$ cat src/rtl/bp_pkg.sv
// bp_pkg: shared encodings, widths and saturating helpers for the branch predictor
package bp_pkg;
  typedef enum logic [1:0] {SNT = 2'd0, WNT = 2'd1, WT = 2'd2, ST = 2'd3} ctr_t;
  localparam ctr_t PHT_RESET = WNT;
  localparam int PERF_W = 16;
  function automatic logic [1:0] sat_inc2(input logic [1:0] c);
    return (c == 2'd3) ? c : c + 2'd1;
  endfunction
  function automatic logic [1:0] sat_dec2(input logic [1:0] c);
    return (c == 2'd0) ? c : c - 2'd1;
  endfunction
endpackage

$ cat src/rtl/branch_target_buffer.sv
// branch_target_buffer: direct-mapped target cache indexed and tagged by word-aligned PC
module branch_target_buffer #(
  parameter int PC_W  = 32,
  parameter int IDX_W = 4
) (
  input  logic            clock,
  input  logic            reset,
  input  logic [PC_W-3:0] rd_pc,
  output logic            rd_hit,
  output logic [PC_W-1:0] rd_target,
  input  logic            wr_en,
  input  logic [PC_W-3:0] wr_pc,
  input  logic [PC_W-1:0] wr_target
);
  localparam int N     = 1 << IDX_W;
  localparam int TAG_W = PC_W - 2 - IDX_W;
  logic [N-1:0]     valid;
  logic [TAG_W-1:0] tags    [N];
  logic [PC_W-1:0]  targets [N];
  logic [IDX_W-1:0] rd_idx, wr_idx;
  assign rd_idx    = rd_pc[IDX_W-1:0];
  assign wr_idx    = wr_pc[IDX_W-1:0];
  assign rd_hit    = valid[rd_idx] && tags[rd_idx] == rd_pc[PC_W-3:IDX_W];
  assign rd_target = targets[rd_idx];
  always_ff @(posedge clock or negedge reset)
    if (!reset) begin
      valid   <= '0;
      tags    <= '{default: '0};
      targets <= '{default: '0};
    end else if (wr_en) begin
      valid[wr_idx]   <= 1'b1;
      tags[wr_idx]    <= wr_pc[PC_W-3:IDX_W];
      targets[wr_idx] <= wr_target;
    end
endmodule

$ cat src/rtl/gshare_predictor.sv
// gshare_predictor: gshare direction PHT plus BTB, mispredict detection and perf counters
module gshare_predictor
  import bp_pkg::*;
#(
  parameter int GHR_W     = 5,
  parameter int PC_W      = 32,
  parameter int BTB_IDX_W = 4
) (
  input  logic              clock,
  input  logic              reset,
  input  logic [PC_W-1:0]   pc_F,
  input  logic [GHR_W-1:0]  ghr_F,
  output logic              predict_taken_F,
  output logic [PC_W-1:0]   predict_target_F,
  input  logic              update_en,
  input  logic [PC_W-1:0]   update_pc,
  input  logic [GHR_W-1:0]  update_ghr,
  input  logic              update_taken,
  input  logic [PC_W-1:0]   update_target,
  input  logic              pred_taken_E,
  input  logic [PC_W-1:0]   pred_target_E,
  output logic              mispredict_E,
  output logic [PC_W-1:0]   redirect_pc_E,
  output logic [PERF_W-1:0] branch_count,
  output logic [PERF_W-1:0] mispredict_count
);
  logic [1:0]       pht [1 << GHR_W];
  logic [GHR_W-1:0] rd_idx, wr_idx;
  logic             btb_hit;
  logic [PC_W-1:0]  btb_target;
  assign rd_idx = pc_F[GHR_W+1:2] ^ ghr_F;
  assign wr_idx = update_pc[GHR_W+1:2] ^ update_ghr;
  branch_target_buffer #(.PC_W(PC_W), .IDX_W(BTB_IDX_W)) u_btb (
    .clock     (clock),
    .reset     (reset),
    .rd_pc     (pc_F[PC_W-1:2]),
    .rd_hit    (btb_hit),
    .rd_target (btb_target),
    .wr_en     (update_en && update_taken),
    .wr_pc     (update_pc[PC_W-1:2]),
    .wr_target (update_target)
  );
  assign predict_taken_F  = pht[rd_idx][1] && btb_hit;
  assign predict_target_F = predict_taken_F ? btb_target : pc_F + PC_W'(4);
  assign mispredict_E     = update_en && (update_taken != pred_taken_E ||
                            (update_taken && pred_taken_E && update_target != pred_target_E));
  assign redirect_pc_E    = update_taken ? update_target : update_pc + PC_W'(4);
  always_ff @(posedge clock or negedge reset)
    if (!reset) begin
      pht              <= '{default: 2'(PHT_RESET)};
      branch_count     <= '0;
      mispredict_count <= '0;
    end else begin
      if (update_en)
        pht[wr_idx] <= update_taken ? sat_inc2(pht[wr_idx]) : sat_dec2(pht[wr_idx]);
      if (update_en && branch_count != '1)
        branch_count <= branch_count + 1'b1;
      if (mispredict_E && mispredict_count != '1)
        mispredict_count <= mispredict_count + 1'b1;
    end
endmodule

$ cat config.mk
export PLATFORM = ihp-sg13g2
export DESIGN_NAME = gshare_predictor
export DESIGN_NICKNAME = d
export VERILOG_FILES = /design/src/rtl/bp_pkg.sv /design/src/rtl/branch_target_buffer.sv /design/src/rtl/gshare_predictor.sv
export SDC_FILE = /design/constraint.sdc
export NUM_CORES = 2
export LEC_CHECK = 0
export ABC_AREA = 0
export BUFFER_PORTS_ARGS = -buffer_cell sg13g2_buf_2
export CAP_MARGIN = 20
export CORE_ASPECT_RATIO = 1.5
export CORE_MARGIN = 18
export CORE_UTILIZATION = 30
export CTS_CLUSTER_DIAMETER = 200
export DETAILED_ROUTE_END_ITERATION = 6
export SLEW_MARGIN = 30
export SYNTH_ARGS = -nofsm -noshare
export SYNTH_HDL_FRONTEND = slang
export SYNTH_SLANG_ARGS = --single-unit
$ cat constraint.sdc
create_clock -name clock -period 1.51 [get_ports clock]
set_input_delay 0 -clock clock [delete_from_list [all_inputs] [get_ports clock]]
set_output_delay 0 -clock clock [all_outputs]
set_load 0.03 [all_outputs]
# Yosys cells after proc, flatten, opt, wreduce, memory -nomap -nowiden
# Cells that the tools add are included.
# W data, S select, Z words.
[totals]
ff_bits = 1040
inputBits = 143
out_inout_bits = 98
wordCells = 138
[classes]
add_sub_neg = 6
magnitude_cmp = 9
eq_ne = 6
mux = 30
bitwise = 7
n_reduce_logical = 13
[op_table]
columns = ["cell", "n"]
rows = [
  ["$bwmux W512", 1],
  ["$bwmux W416", 1],
  ["$mux W32", 5],
  ["$bmux W32 S4", 1],
  ["$demux W32 S4", 1],
  ["$bmux W26 S4", 1],
  ["$demux W26 S4", 1],
  ["$mux W26", 3],
  ["$add A32 B3 Y32 const B", 2],
  ["$bwmux W64", 1],
  ["$add A16 B1 Y16 const B", 2],
  ["$ne A16 B16 Y1 const B", 2],
  ["$ne A32 B32 Y1", 1],
  ["$eq A26 B26 Y1", 1],
  ["$bmux W2 S5", 2],
  ["$mux W2", 8],
  ["$or A16 B16 Y16", 1],
  ["$ge A6 B6 Y1 const B", 2],
  ["$not A5 Y6", 2],
  ["$logic_and A1 B1 Y1", 11],
  ["$demux W2 S5", 1],
  ["$ge A5 B5 Y1 const B", 2],
  ["$lt A4 B5 Y1 const B", 2],
  ["$not A4 Y5", 2],
  ["other kinds (13)", 15],
]

# Longest topological paths before layout
[depth]
ltp_word = 9
depth_mapped = 14
ltp_nobuf = 8

# Modules after synthesis
# A second synthesis with hierarchy kept.
[unflattened]
cells_unflattened = 3678
hier_area_um2 = 93640.4
[by_module_without_submodules]
columns = ["mod", "instances", "cells_each", "area_per_inst_um2", "seq_area_each_um2"]
rows = [
  ["branch_target_buffer", 1, 2736, 79684.3, 46245.4],
  ["gshare_predictor", 1, 942, 13956.1, 4702.9],
]

# Least setup slack after synthesis
# No wires, ideal clock.
[synth_timing]
path_kind = "flip-flop to flip-flop"
startpoint = "reg branch_count[7]"
endpoint = "reg branch_count[9]"
setup_time_ns = 0.127
arrival_time_ns = 1.521
t_required_ns = 1.383
slack_ns = -0.138
path_stages_with_launch = 13
n_path_buf = 4
synth_period_minus_slack_ns = 1.648
cell_sequence = "dfrbpq_1 -> buf_1 -> and4_1 -> and2_1 -> and3_1 -> buf_1 -> nand4_1 -> and2_1 -> buf_1 -> and2_1 -> buf_1 -> and4_1 -> xor2_1"
[synth_via]
elab_chain_cells = 2
elab_cells_between_ends = 3
cone_classes = "add/sub (1); eq/ne (1); reduce/logical (1)"
[synth_rtl]
columns = ["item", "line_no", "text"]
rows = [
  ["start, declared", "gshare_predictor.sv:24", "output logic [PERF_W-1:0] branch_count,"],
  ["start signal, assigned", "gshare_predictor.sv:57", "branch_count <= branch_count + 1'b1;"],
  ["branches (longest 2 deep; another with $add A16 B1 Y16)", "--", ""],
]
# Several ways; the timed one is not identified.
# A chain may end at the register's enable or synchronous reset.

# Worst setup path in the final report
[layout_timing]
startpoint = "in pc_F[4]"
endpoint = "out predict_target_F[14]"
[layout_via]
elab_chain_cells = 8
elab_cells_between_ends = 19
cone_classes = "add/sub (1); eq/ne (1); mux (12); bitwise (3); reduce/logical (2)"
[layout_rtl]
columns = ["item", "line_no", "text"]
rows = [
  ["start, declared", "gshare_predictor.sv:11", "input logic [PC_W-1:0] pc_F,"],
  ["$not A4 Y5 (not written as such)", "branch_target_buffer.sv:23, branch_target_buffer.sv:24", ""],
  ["$bmux W26 S4", "branch_target_buffer.sv:23", "assign rd_hit = valid[rd_idx] && tags[rd_idx] == rd_pc[PC_W-3:IDX_W];"],
  ["$mux W26 (not written as such) (2 in series)", "branch_target_buffer.sv:23", ""],
  ["$eq A26 B26 Y1", "branch_target_buffer.sv:23", ""],
  ["$logic_and A1 B1 Y1", "branch_target_buffer.sv:23", ""],
  ["$logic_and A1 B1 Y1", "gshare_predictor.sv:43", "assign predict_taken_F = pht[rd_idx][1] && btb_hit;"],
  ["$mux W32 *", "gshare_predictor.sv:44", "assign predict_target_F = predict_taken_F ? btb_target : pc_F + PC_W'(4);"],
  ["end, declared", "gshare_predictor.sv:14", "output logic [PC_W-1:0] predict_target_F,"],
]
# Every way passes the cells marked *; elsewhere a longest branch is shown, timed or not. The select of a mux whose other input is x is not followed.

==> flow_metrics.env <==
export IMPL_port_buffers=240
export IMPL_drtIter0Drc=1749
export IMPL_yosysWarnings=1
export IMPL_placed_cells=4643
export IMPL_synth_compound_area_share_pct=0.821
export IMPL_combPwrFrac_pct=14.0
export IMPL_finalHoldViolCount=0
export IMPL_ant_nets=0
export IMPL_drv_fanout=1
export IMPL_wl_metal3_um=111000
export IMPL_syn_mean_instance_area_sq_um=26.7
export IMPL_h_tree_depth=5
export IMPL_clk_latency_ns=0.43
export IMPL_antenna_cells=0
export IMPL_worst_pin_slew_ns=0.485
export IMPL_finalSetupViolCount=112
export IMPL_status="finished, violations left"
export IMPL_layout_common_cells="mux2_1 (1062), dfrbpq_1 (1030), buf_1 (979)"
export IMPL_p_clk_share_pct=30.7
export IMPL_yosys_cell_types_count=35
export IMPL_final_area_sq_um=114000
export IMPL_cts_clk_slew_worst_paths_ns=0.02
export IMPL_finalPower_mw=85.3
export IMPL_floorplan_rows=178
export IMPL_p_switching_mw=15.6
export IMPL_synthToLayoutAreaGrowth_pct=24.4
export IMPL_hpwl_um=180000
export IMPL_initial_core_util_pct=30.2
export IMPL_wl_per_cell_um=47.3
export IMPL_cts_sinks=1040
export IMPL_fmax_ghz=0.412
export IMPL_whs_ns=0.115
export IMPL_path_class="input port to output pin"
export IMPL_grt_ovfl_total=0
export IMPL_grt_max_degree=17
export IMPL_tapCellCount=0
export IMPL_synthMuxAreaShare_pct=33.4
export IMPL_ys_seq_elements=1040
export IMPL_post_dp_cell_area_sq_um=104000
export IMPL_metal4_length_um=3790
export IMPL_syn_cell_area_sq_um=91700
export IMPL_synth_seq_area_share_pct=55.6
export IMPL_first_pass_iters=4
export IMPL_synth_top_area_cell="dfrbpq_1"
export IMPL_die_w_um=487
export IMPL_die_area_sq_um=347000
export IMPL_die_height_um=713
export IMPL_synth_xor_area_share_pct=2.41
export IMPL_root_buffer="buf_16"
export IMPL_required_ns=1.51
export IMPL_vias=33900
export IMPL_layout_commonest_cell="mux2_1"
export IMPL_place_gp_congestion=0.552
export IMPL_synthTopCellsByArea="dfrbpq_1 (56%), mux2_1 (22%), mux4_1 (12%)"
export IMPL_first_global_vias=36500
export IMPL_metal2Wirelength_um=117000
export IMPL_antenna_found_initial=5
export IMPL_synth_comb_area_leader="multiplexers"
export IMPL_ir_drop_v=0.0124
export IMPL_fin_cells=4890
export IMPL_post_route_util_pct=37.6
export IMPL_power_frac_seq_pct=55.3
export IMPL_tns_ns=-35.30
export IMPL_pre_cts_ws_ns=-1.16
export IMPL_rsz0062_at_grt="true"
export IMPL_drc=0
export IMPL_core_sq_um=303000
export IMPL_ios=241
export IMPL_yosys_area_share_simple_pct=3.51
export IMPL_crit_fanout=8
export IMPL_nets=5033
export IMPL_p_leak_nw=12800
export IMPL_hold_path_class="input port to register"
export IMPL_netSwitchingFraction_pct=18.3
export IMPL_clk_path_buf_depth=4
export IMPL_start_kind="input port"
export IMPL_drv_cap=0
export IMPL_p_int_mw=69.7
export IMPL_cp_data_arrival_time_ns=2.43
export IMPL_fin_ws_ns=-0.916
export IMPL_final_layout_size_suffix_gt1_share_pct=18.3
export IMPL_period_share_pct=161
export IMPL_drt_total_wl_um=231000
export IMPL_grt_pass1_wl_um=325000
export IMPL_viasPerCell=6.93
export IMPL_worst_clock_skew_ns=0.0171
export IMPL_grtUsageTotal_pct=8.40
export IMPL_maxSlewViolCount=0
export IMPL_syn_instance_count=3436
export IMPL_failed_checks="max-fanout violations, negative setup slack"
export IMPL_powerDensity_nw_per_um2=748
export IMPL_netlist_area_leader_share_pct=55.6
export IMPL_relSlewSlack_pct=80.7
export IMPL_period_needed_ns=2.43
export IMPL_syn_nets=3579
export IMPL_cp_end_kind="output pin"
export IMPL_cts_tree="done"
export IMPL_cts_buffers_inserted=179
## what timing repair did
item | CTS | global route
resized for setup | 111 | 38
endpoints found under the hold margin | 352 | 0
pin swaps | 17 | 19
setup endpoints to repair | 114 | 116
setup buffers | 22 | 8
hold buffers | 52 | 0
## layer usage
layer   global-route usage (%)  part of all wire [%]  vias up
Metal5                       0                 0.039        -
Metal4                  0.0563                   1.6       12
Metal3                    14.6                    48      515
Metal2                    19.4                    51    16800
Metal1                       -                     -    16600
## kinds of logic (layout without fill, tap and decap cells)
kind of cell           count (synthesis)  count (layout)
buffers and inverters                431            1885
AND/OR/NAND/NOR                      361             361
XOR/XNOR                             152             152
multiplexers                        1376            1376
flip-flops                          1040            1040
AO/OA/AOI/OAI                         76              76
## state kept, by name, summed over array words and instances (netlist names)
name,count
u_btb.targets,512
u_btb.tags,416
pht,64
branch_count,16
mispredict_count,16
u_btb.valid,16
## power by group through the flow
| stage | sequential [mW] | combinational, mW | clock [mW] |
|---|---|---|---|
| 4_1_cts | 47.1 | 11.8 | 26.2 |
| 5_1_grt | 47.5 | 12.8 | 27.3 |
| 2_1_floorplan | 46.7 | 6.83 | 0 |
| 3_3_place_gp | 47.2 | 11.2 | 0 |
| 3_5_place_dp | 47.3 | 11.3 | 0 |
| 6_report | 47.1 | 11.9 | 26.2 |
## final timing paths
kind / from / end / slack [ns] / depth (start not counted)
min in group asynchronous: reset / u_btb.tags[268]$_DFFE_PN0P_ / 0.41 / 4
hold reg to reg: branch_count[11]$_DFFE_PN0P_ / branch_count[11]$_DFFE_PN0P_ / 0.29 / 1
setup / recovery: pc_F[4] / predict_target_F[14] / -0.92 / 18
hold / removal: update_pc[6] / u_btb.tags[364]$_DFFE_PN0P_ / 0.12 / 4
setup reg to reg: pht[63]$_DFFE_PN0P_ / pht[28]$_DFFE_PN1P_ / -0.07 / 11
max in group asynchronous: reset / pht[20]$_DFFE_PN1P_ / 0.52 / 6
## cell type report
| class | count | area, sq um |
|---|---|---|
| Sequential cell | 1040 | 51000 |
| Inverter | 27 | 152 |
| Timing Repair Buffer | 1677 | 17800 |
| Fill cell | 17800 | 189000 |
| Clock buffer | 181 | 8210 |
| Multi-Input combinational cell | 1965 | 36900 |
## Yosys cell counts
cell,count
nand2_1,78
xor2_1,59
nor2b_1,6
nand2b_1,16
nor2_2,1
nor3_1,21
buf_16,1
and4_1,10
mux2_1,1093
a221oi_1,6
buf_2,59
or4_1,2
a21o_1,4
mux4_1,283
xnor2_1,93
nor3_2,3
nor4_2,2
buf_1,285
o21ai_1,50
a21oi_1,7
buf_4,30
nand4_1,27
or2_1,30
dfrbpq_1,1040
nor2b_2,1
nor4_1,12
a22oi_1,9
nand3_1,38
inv_1,26
and3_1,7
nor2_1,84
and2_1,18
or3_1,5
inv_4,1
buf_8,29
## worst max-delay path, stage by stage
cell,delay [ns]
buf_2,0.08
buf_8,0.10
buf_8,0.07
buf_1,0.26
buf_4,0.19
mux2_1,0.11
nor2_1,0.04
nor4_1,0.34
buf_2,0.18
o21ai_1,0.07
a22oi_1,0.09
and4_1,0.19
nand4_1,0.10
buf_2,0.12
buf_16,0.10
buf_8,0.09
mux2_2,0.17
buf_8,0.10
(Power assumes the default switching activity.)
